$ cat config.mk
export PLATFORM = ihp-sg13g2
export DESIGN_NAME = pc_gen
export DESIGN_NICKNAME = d
export VERILOG_FILES = /design/src/rtl/pc_gen.sv
export SDC_FILE = /design/constraint.sdc
export NUM_CORES = 1
export LEC_CHECK = 0
export BUFFER_PORTS_ARGS = -buffer_cell sg13g2_buf_2
export CAP_MARGIN = 20
export CORE_MARGIN = 35
export CORE_UTILIZATION = 49
export CTS_CLUSTER_DIAMETER = 120
export CTS_CLUSTER_SIZE = 4
export DETAILED_ROUTE_END_ITERATION = 6
export PLACE_DENSITY = 0.83
export SLEW_MARGIN = 20
export SYNTH_ARGS = -nofsm -noshare
export SYNTH_HDL_FRONTEND = slang
export SYNTH_SLANG_ARGS = --single-unit
$ cat constraint.sdc
create_clock -name clk -period 1.4 [get_ports clk]
set_input_delay 0.07 -clock clk [delete_from_list [all_inputs] [get_ports clk]]
set_output_delay 0.07 -clock clk [all_outputs]
set_load 0.01 [all_outputs]
$ cat src/rtl/pc_gen.sv
// Fetch PC generator: BOOT/RUN sequencer, trap/redirect/BTB/sequential next-PC selection.
// Optional branch target buffer enabled by defining PC_GEN_BTB_EN.
//
// state | meaning
// BOOT  | reset released, curr_addr held at RESET_VEC, pc_valid low
// RUN   | fetching, curr_addr advances every unstalled cycle
module pc_gen #(
    parameter int               XLEN        = 32,
    parameter logic [XLEN-1:0]  RESET_VEC   = 32'h00000000,
    parameter int               BTB_ENTRIES = 8
) (
    input  logic            clk,
    input  logic            rst,
    input  logic            stall_fetch_stg,
    input  logic            trap_valid,
    input  logic [XLEN-1:0] trap_vec,
    input  logic            redirect_valid,
    input  logic [XLEN-1:0] redirect_pc,
    input  logic            btb_upd_valid,
    input  logic [XLEN-1:0] btb_upd_pc,
    input  logic [XLEN-1:0] btb_upd_target,
    input  logic            btb_upd_taken,
    output logic [XLEN-1:0] curr_addr,
    output logic            pc_valid,
    output logic            pred_taken,
    output logic            misalign
);

    typedef enum logic {BOOT, RUN} state_t;

    state_t          state, next_state;
    logic [XLEN-1:0] next_pc;
    logic            next_misalign;
    logic            btb_hit;
    logic [XLEN-1:0] btb_target;
    logic [XLEN-1:0] seq_pc;

    assign pc_valid   = (state == RUN);
    assign seq_pc     = curr_addr + XLEN'(4);
    assign pred_taken = btb_hit;

`ifdef PC_GEN_BTB_EN
    localparam int IDX_W = $clog2(BTB_ENTRIES);
    localparam int TAG_W = XLEN - IDX_W - 2;

    logic [BTB_ENTRIES-1:0] btb_valid;
    logic [TAG_W-1:0]       btb_tag [BTB_ENTRIES];
    logic [XLEN-1:0]        btb_tgt [BTB_ENTRIES];
    logic [IDX_W-1:0]       rd_idx, wr_idx;
    logic [TAG_W-1:0]       rd_tag, wr_tag;
    logic                   unused_btb;

    assign rd_idx     = curr_addr[IDX_W+1:2];
    assign rd_tag     = curr_addr[XLEN-1:IDX_W+2];
    assign wr_idx     = btb_upd_pc[IDX_W+1:2];
    assign wr_tag     = btb_upd_pc[XLEN-1:IDX_W+2];
    assign unused_btb = ^btb_upd_pc[1:0];

    assign btb_hit    = btb_valid[rd_idx] && (btb_tag[rd_idx] == rd_tag) && pc_valid;
    assign btb_target = btb_tgt[rd_idx];

    always_ff @(posedge clk) begin
        if (!rst) begin
            btb_valid <= '0;
        end else if (btb_upd_valid) begin
            if (btb_upd_taken)
                btb_valid[wr_idx] <= 1'b1;
            else if (btb_tag[wr_idx] == wr_tag)
                btb_valid[wr_idx] <= 1'b0;
        end
    end

    // Tag/target payload needs no reset; the valid bits gate every use.
    always_ff @(posedge clk) begin
        if (rst && btb_upd_valid && btb_upd_taken) begin
            btb_tag[wr_idx] <= wr_tag;
            btb_tgt[wr_idx] <= btb_upd_target;
        end
    end
`else
    logic unused_btb;

    assign btb_hit    = 1'b0;
    assign btb_target = '0;
    assign unused_btb = ^{btb_upd_valid, btb_upd_pc, btb_upd_target, btb_upd_taken};
`endif

    always_comb begin
        next_state    = state;
        next_pc       = curr_addr;
        next_misalign = 1'b0;
        case (state)
            BOOT: begin
                next_state = RUN;
                next_pc    = RESET_VEC;
            end
            RUN: begin
                if (trap_valid) begin
                    next_pc = trap_vec;
                end else if (redirect_valid) begin
                    // A misaligned redirect target is diverted to the trap vector.
                    if (redirect_pc[1:0] != 2'b00) begin
                        next_pc       = trap_vec;
                        next_misalign = 1'b1;
                    end else begin
                        next_pc = redirect_pc;
                    end
                end else if (!stall_fetch_stg) begin
                    next_pc = btb_hit ? btb_target : seq_pc;
                end
            end
            default: begin
                next_state = BOOT;
                next_pc    = RESET_VEC;
            end
        endcase
    end

    always_ff @(posedge clk) begin
        if (!rst) begin
            state     <= BOOT;
            curr_addr <= RESET_VEC;
            misalign  <= 1'b0;
        end else begin
            state     <= next_state;
            curr_addr <= next_pc;
            misalign  <= next_misalign;
        end
    end

endmodule

* Word-level counts from Yosys, hierarchy flattened
Index checks and enable logic that the tools add are counted.
** Cells by class
- Add/subtract/negate cells :: 1
- Bitwise logic cells :: 3
- Equality and inequality tests :: 1
- Reduce and logical (&&, ||, !) cells :: 2
- Mux-type cells :: 7
** Operators with widths (number)
- two-way mux 32 bit :: 4
- one-hot mux 32 bit (2 select lines) :: 1
- adder 32 x 3 -> 32 bit, second input constant :: 1
- inequality test 4 bit, second input constant :: 1
- OR reduction 4 bit :: 1
- inverter 1 bit :: 3
- two-way mux 1 bit :: 2
- nonzero test 2 bit :: 1
** Word-level totals
- Register bits after elaboration :: 34
- Output and inout bits :: 35
- Logic and storage cells :: 17

* Longest topological paths before layout
Gate-level depths: netlist of the first run.
- Depth in word-level cells :: 5
- Gate-level depth with buffers :: 8

* Worst setup path after synthesis of the first run
OpenSTA, ideal clock, no wires.
- Kind :: flip-flop to flip-flop
- Start point :: register curr_addr[9]
- End point :: register curr_addr[29]
- Library setup time :: 128 ps
- Data required time :: 1272 ps
- Buffers on the path :: 2
- Cell stages (with the launch flop) :: 8
- Clock period less this slack :: 1281 ps
- Path slack :: 119 ps
- Data arrival time :: 1154 ps
- Cells stage by stage :: dfrbpq_1 buf_16 nand4_1 nor4_2 buf_8 nand4_1 xor2_1 o21ai_1
** Between the ends
- Longest elaborated chain between the ends :: 5
** Ends and longest elaborated chain
- start: declaration :: RTL line 23 : output logic [XLEN-1:0] curr_addr,
- start signal: assignment :: RTL line 126 : curr_addr <= next_pc;
- adder 32 x 3 -> 32 bit :: RTL line 39 : assign seq_pc = curr_addr + XLEN'(4);
- two-way mux 32 bit :: RTL line 108 : end else if (!stall_fetch_stg) begin
- two-way mux 32 bit :: RTL line 100 : end else if (redirect_valid) begin
- two-way mux 32 bit :: RTL line 98 : if (trap_valid) begin
- one-hot mux 32 bit (2 select lines) :: RTL line 92 : case (state)
Every way passes these cells. The select of a mux whose other input is x is not followed.
A chain may end at the register's enable or synchronous reset.

* Worst setup path after layout of the first run
- Start point :: register curr_addr[3]
- End point :: register curr_addr[26]
Same word-level chain as after synthesis.

==> results of run 1 <==
## registers in the layout, summed over array words and instances, names as in the netlist
register   count
pc_valid       1
misalign       1
curr_addr     32
## synthesized netlist by cell type
library cell,instances
a221oi_1,14
buf_8,2
nor4_2,1
inv_1,24
nor3_1,6
nor2b_2,1
nand3b_1,3
o21ai_1,53
or4_1,4
and4_1,2
a21o_1,13
nor3_2,1
or2_1,5
nor2b_1,1
buf_1,27
and2_1,12
tiehi,1
nand2_1,43
nor4_1,6
a21oi_1,30
nand3_1,34
tielo,1
mux2_1,6
or4_2,1
and3_1,7
nor2_2,1
nor2_1,21
a22oi_1,23
buf_2,10
nand4_1,19
nand2b_1,10
or3_1,1
xnor2_1,2
buf_16,1
dfrbpq_1,34
xor2_1,8
## logic make-up after synthesis
family	synth area share (%)
AOI/OAI and AO/OA	25.0
xor gates and xnor gates	2.65
buffers and inverters	9.32
DFF	30.4
muxes	1.99
other	0.265
and+or+nand+nor	30.3
## area by class of cell
cell class / instances / area share [%]
inverter: 24 / 1.85
clock inverter: 6 / 0.464
clock buffer: 9 / 1.85
timing repair buffer: 172 / 21.6
tie: 35 / 3.61
multi-input combinational: 328 / 47.0
sequential: 34 / 23.6
## stage by stage
| stage | power (mW) | cells | setup WS, ns |
|---|---|---|---|
| 6_report | 2.34 | 608 | 0.0667 |
| 3_5_place_dp | 1.83 | 587 | 0.0289 |
| 4_1_cts | 2.34 | 602 | 0.00617 |
| 2_1_floorplan | 1.64 | 461 | 0.119 |
| 3_3_place_gp | 1.82 | 587 | 0.0783 |
| 5_1_grt | 2.43 | 608 | -0.0195 |
## per-layer routing
| layer | wire length, um | vias up | track usage (%) | part of all wire [%] |
|---|---|---|---|---|
| Metal1 | - | 1897 | - | - |
| Metal2 | 8950 | 1760 | 19.0 | 50 |
| Metal3 | 7600 | 231 | 11.3 | 43 |
| Metal4 | 1230 | 6 | 0.255 | 6.9 |
| Metal5 | 17 | - | 0 | 0.096 |
## worst max-delay path, cell delays in order, from the launching register on
cell,delay (ns)
dfrbpq_1,0.19
buf_1,0.13
nand3_1,0.12
buf_4,0.11
nor2_1,0.13
buf_1,0.16
nand4_1,0.15
xor2_1,0.13
o21ai_1,0.09
## power by group
| part | switching (mW) | internal [mW] |
|---|---|---|
| logic | 0.242 | 0.180 |
| clock network | 0.259 | 0.249 |
| registers | 0.0358 | 1.37 |
| total | 0.537 | 1.80 |
## path summary, 6_finish.rpt
path	end	slack (ns)	cells past startpoint
worst max-delay path	curr_addr[26]$_SDFFE_PN0P_	0.07	8
worst min-delay path	curr_addr[11]$_SDFFE_PN0P_	0.03	3
worst max register to register	curr_addr[26]$_SDFFE_PN0P_	0.07	8
worst min register to register	curr_addr[0]$_SDFFE_PN0P_	0.33	2
## what timing repair did
item | 4_1_cts | 5_1_grt
resized for setup | 0 | 5
setup endpoints to repair | 0 | 18
hold endpoints to repair | 0 | 0
setup buffers | 0 | 6
==> results.cfg, run 1 <==
[timing]
hold_viol = 0
hold-worst-slack_ns = 0.0314
clock.fmax_ghz = 0.750
drv_fanout = 0
tightest_slew_ns = 0.377
period_share_pct = 95.2
min_period_ns = 1.33
fin_setup_tns_ns = 0
drv_slew = 0
slew_headroom_pct = 85.0
fin_skew_ns = 0.00535
setup_viol = 0

[global_route]
antenna_found_initial = 0
grt_pass1_vias = 3718
grt.overflow.total = 0
grt_max_degree = 9
grt_usage_pct = 7.44
grt_first_pass_wirelength_mm = 26.2

[detailed_routing]
totalWireLength_mm = 17.8
drcViolationCount = 0
drt_pass1_iterations = 5
first_iter_violations = 250
num_vias = 3894
postRouteAntennaNets = 0
avgRoutedWirePerCell_um = 29.3
vias_per_cell = 6.40

[logic_synthesis]
yosys.area.top_type = dfrbpq_1
ys_seq_elements = 34
ys_warn_count = 1
seq_area_frac_synth_pct = 30.4
synthTopCellsByArea = dfrbpq_1 30%, o21ai_1 8.8%, nand2_1 5.7%
synth.distinct_cells = 36
syn_inst = 428
yosys.area.top_type_share_pct = 30.4
avgSynthCellArea_um2 = 12.8
netlist_area_um2 = 5470

[flow_run]
maxCapViolCount = 0

[clock_tree]
numCtsBuffers = 9
htreeDepth = 3
clk_pin_slew_ns = 0.04
clkSinkCount = 34
cts_hold_buf = 0
cts-root-buf = buf_4
cts_tree = done
cts.path.max_buffers = 2
insertion_delay_ns = 0.22

[finish]
stdcell_area_um2 = 7040
final_common_cell = buf_2
layout-drive-gt1-share_pct = 21.7
multiInputGateArea_um2 = 3310
area_growth_pct = 28.7
layout_common_cells = 107 x buf_2, 57 x buf_1, 53 x o21ai_1
diodes = 0
fillers = 606
regArea_um2 = 1670
fin_util_pct = 65.4
nets = 739

[power]
power_density_nw_per_um2 = 332
vdd_drop_max_mv = 5.51
power.leakage_nw = 263

[floorplanning]
ios = 170
rows = 27
initial_utilization_pct = 50.8
die_h_um = 176
die_w_um = 176
tapCellCount = 0
core_area_um2 = 10800
dieArea_um2 = 30900

[placed_design]
io_buffers = 102
place_area_um2 = 6790
place_hpwl_mm = 14.8
gp_congestion = 0.545

[worst_setup_path]
r2r_start = curr_addr[3]$_SDFFE_PN0P_
endpoint_kind = flop
criticalPathCategory = reg2reg
startpoint = curr_addr[3]$_SDFFE_PN0P_
cp_data_arrival_time_ns = 1.42
critPathRequiredTime_ns = 1.49
cp_max_fo = 5
start_kind = flop

[min_path]
hp-start = trap_vec[11]
worst_hold_path_type = in2reg

[status]
status = complete, no violations
Note: power is estimated with default switching activity, not from simulation.
==> run 2, diff against run 1 <==
--- a/config.mk
+++ b/config.mk
@@ -5,7 +5,7 @@
 export SDC_FILE = /design/constraint.sdc
 export NUM_CORES = 1
 export LEC_CHECK = 0
-export BUFFER_PORTS_ARGS = -buffer_cell sg13g2_buf_2
+export BUFFER_PORTS_ARGS = -buffer_cell sg13g2_buf_4
 export CAP_MARGIN = 20
 export CORE_MARGIN = 35
 export CORE_UTILIZATION = 49
==> run 2 against run 1 <==
Worst setup slack better by 0.020 ns. Global-route usage up 0.23 points. Sequential share of layout area down 1.7 points. Combinational power up 14%. Critical path depth up 1. Register-to-register slack better by 0.02 ns. Via count down 0.95%. Fmax up 1.6%. Non-clock buffer count up 2. Clock power up 1%. Final cell count up 0.33%. Routed wire length up 0.36%. Critical path type unchanged. Largest cell class unchanged.
==> results.cfg, run 2 (synthesis gave the netlist of run 1 again) <==
[status]
status = complete, no violations

[power]
power_density_nw_per_um2 = 317
combPwrFrac_pct = 20.1
p_int_mw = 1.86
vdd_drop_max_mv = 8.55
switchingPower_mw = 0.543
clockPowerShare_pct = 21.3
finalPower_mw = 2.40
power_frac_seq_pct = 58.6
p_sw_share_pct = 22.6
power.leakage_nw = 246

[clock_tree]
cts_tree = done
cts-root-buf = buf_4
insertion_delay_ns = 0.23
numCtsBuffers = 9
cts.path.max_buffers = 2
clkSinkCount = 34
clk_pin_slew_ns = 0.04
htreeDepth = 3

[timing]
hold_viol = 0
fin_setup_tns_ns = 0
tightest_slew_ns = 0.355
slew_headroom_pct = 85.8
fin_skew_ns = 0.00700
drv_fanout = 0
setup_viol = 0
rsz0062_at_grt = no
period_share_pct = 93.8
min_period_ns = 1.31
drv_slew = 0
finalWorstSetupSlack_ns = 0.0871
clock.fmax_ghz = 0.762

[worst_setup_path]
cp_cell_sequence = buf_1 -> nand3_1 -> buf_4 -> nor2_1 -> buf_8 -> buf_1 -> o21ai_1 -> a221oi_1 -> a21oi_1
criticalPathCategory = reg2reg
cp_max_fo = 8
rr_worst_depth = 9
crit_end = curr_addr[9]$_SDFFE_PN0P_
critPathRequiredTime_ns = 1.50
cp_data_arrival_time_ns = 1.42
start_kind = flop
crit_slowest_cell = dfrbpq_1
cp_slowest_stage_delay_ns = 0.19
rr_endpoint = curr_addr[9]$_SDFFE_PN0P_
startpoint = curr_addr[3]$_SDFFE_PN0P_
regToRegSetupSlack_ns = 0.09
endpoint_kind = flop
r2r_start = curr_addr[3]$_SDFFE_PN0P_
worst_path_most_repeated_cell = buf_1

[detailed_routing]
avgRoutedWirePerCell_um = 29.3
drt_pass1_iterations = 5
drcViolationCount = 0
vias_per_cell = 6.32
postRouteAntennaNets = 0
first_iter_violations = 342
num_vias = 3857
totalWireLength_mm = 17.9

[global_route]
grt.overflow.total = 0
antenna_found_initial = 0
grt_pass1_vias = 3687
grt_usage_pct = 7.67
grt_first_pass_wirelength_mm = 26.6
grt_max_degree = 9

[floorplanning]
die_w_um = 176
tapCellCount = 0
initial_utilization_pct = 50.8
rows = 27
core_area_um2 = 10800
dieArea_um2 = 30900
die_h_um = 176
ios = 170

[placed_design]
dp.cells = 586
place_area_um2 = 7320
place_ws_ns = 0.0430
io_buffers = 102
place_hpwl_mm = 15.1
gp_congestion = 0.536

[flow_run]
maxCapViolCount = 0

[min_path]
worst_hold_path_type = in2reg
hp-start = trap_vec[0]

[finish]
fillers = 552
diodes = 0
final_common_cell = buf_4
nets = 741
stdcell_area_um2 = 7590
layout_common_cells = 114 x buf_4, 58 x buf_1, 53 x o21ai_1
largest_reg_flops = 32
fin_cells = 610
layout-drive-gt1-share_pct = 21.0
regMostFlops = curr_addr
area_growth_pct = 38.6
run 2: cell types whose count changed in the layout (fill, tap and decap cells not counted), sizes merged:
cell,previous run,this run
dlygate4sd3,0,2
run 2: layer usage:
metal   track usage, %  up-vias  wire (um)
Metal5               0        -          0
Metal4           0.156        0       1340
Metal3            11.5      232       7590
Metal2            20.0     1730       8920
Metal1               -     1895          -
run 2: final cells by class:
cell class              instances  area, um^2  share of cell area (%)
clock buffers                   9         131                    1.72
clock inverters                 6        32.7                   0.431
inverters                      24         131                    1.72
multi-input cells             328        3280                    43.3
flip-flops and latches         34        1670                    22.0
tie cells                      35         254                    3.35
repair buffers                174        2090                    27.5
run 2: through the flow:
| stage | hold slack [ns] | util (%) |
|---|---|---|
| detailed placement | 0.197 | 67.9 |
| floorplan | 0.102 | - |
| CTS | 0.00168 | 69.6 |
| global placement | 0.194 | 67.9 |
| finish | 0.0211 | 70.4 |
| global route | 0.0116 | 70.4 |
run 2: power by group through the flow:
stage | Sequential (mW) | Combinational [mW] | Clock, mW
2_1_floorplan | 1.42 | 0.216 | 0
4_1_cts | 1.41 | 0.478 | 0.518
3_5_place_dp | 1.42 | 0.474 | 0
6_report | 1.41 | 0.483 | 0.512
5_1_grt | 1.41 | 0.528 | 0.560
3_3_place_gp | 1.42 | 0.458 | 0
run 2: how the worst min path moves through the flow:
| stage | endpoint | slack (ns) | cells after the start |
|---|---|---|---|
| after floorplan | pc_valid$_DFF_P_ | 0.10 | 0 |
| after global placement | pc_valid$_DFF_P_ | 0.19 | 1 |
| after detailed placement | pc_valid$_DFF_P_ | 0.20 | 1 |
| after CTS | curr_addr[19]$_SDFFE_PN0P_ | 0.002 | 3 |
| after global routing | curr_addr[11]$_SDFFE_PN0P_ | 0.01 | 3 |
| final | curr_addr[0]$_SDFFE_PN0P_ | 0.02 | 3 |
run 2: repair_timing:
item	CTS	global route
setup endpoints to repair	0	9
hold buffers	1	1
setup buffers	0	7
endpoints found under the hold margin	1	1
gates resized for setup	0	1
run 2: worst max-delay path, delay by kind of cell, from the launching register on:
kind | cells | cell delay, ns
and+or+nand+nor | 2 | 0.20
AOI/OAI and AO/OA | 3 | 0.34
buffers and inverters | 4 | 0.45
DFF | 1 | 0.19
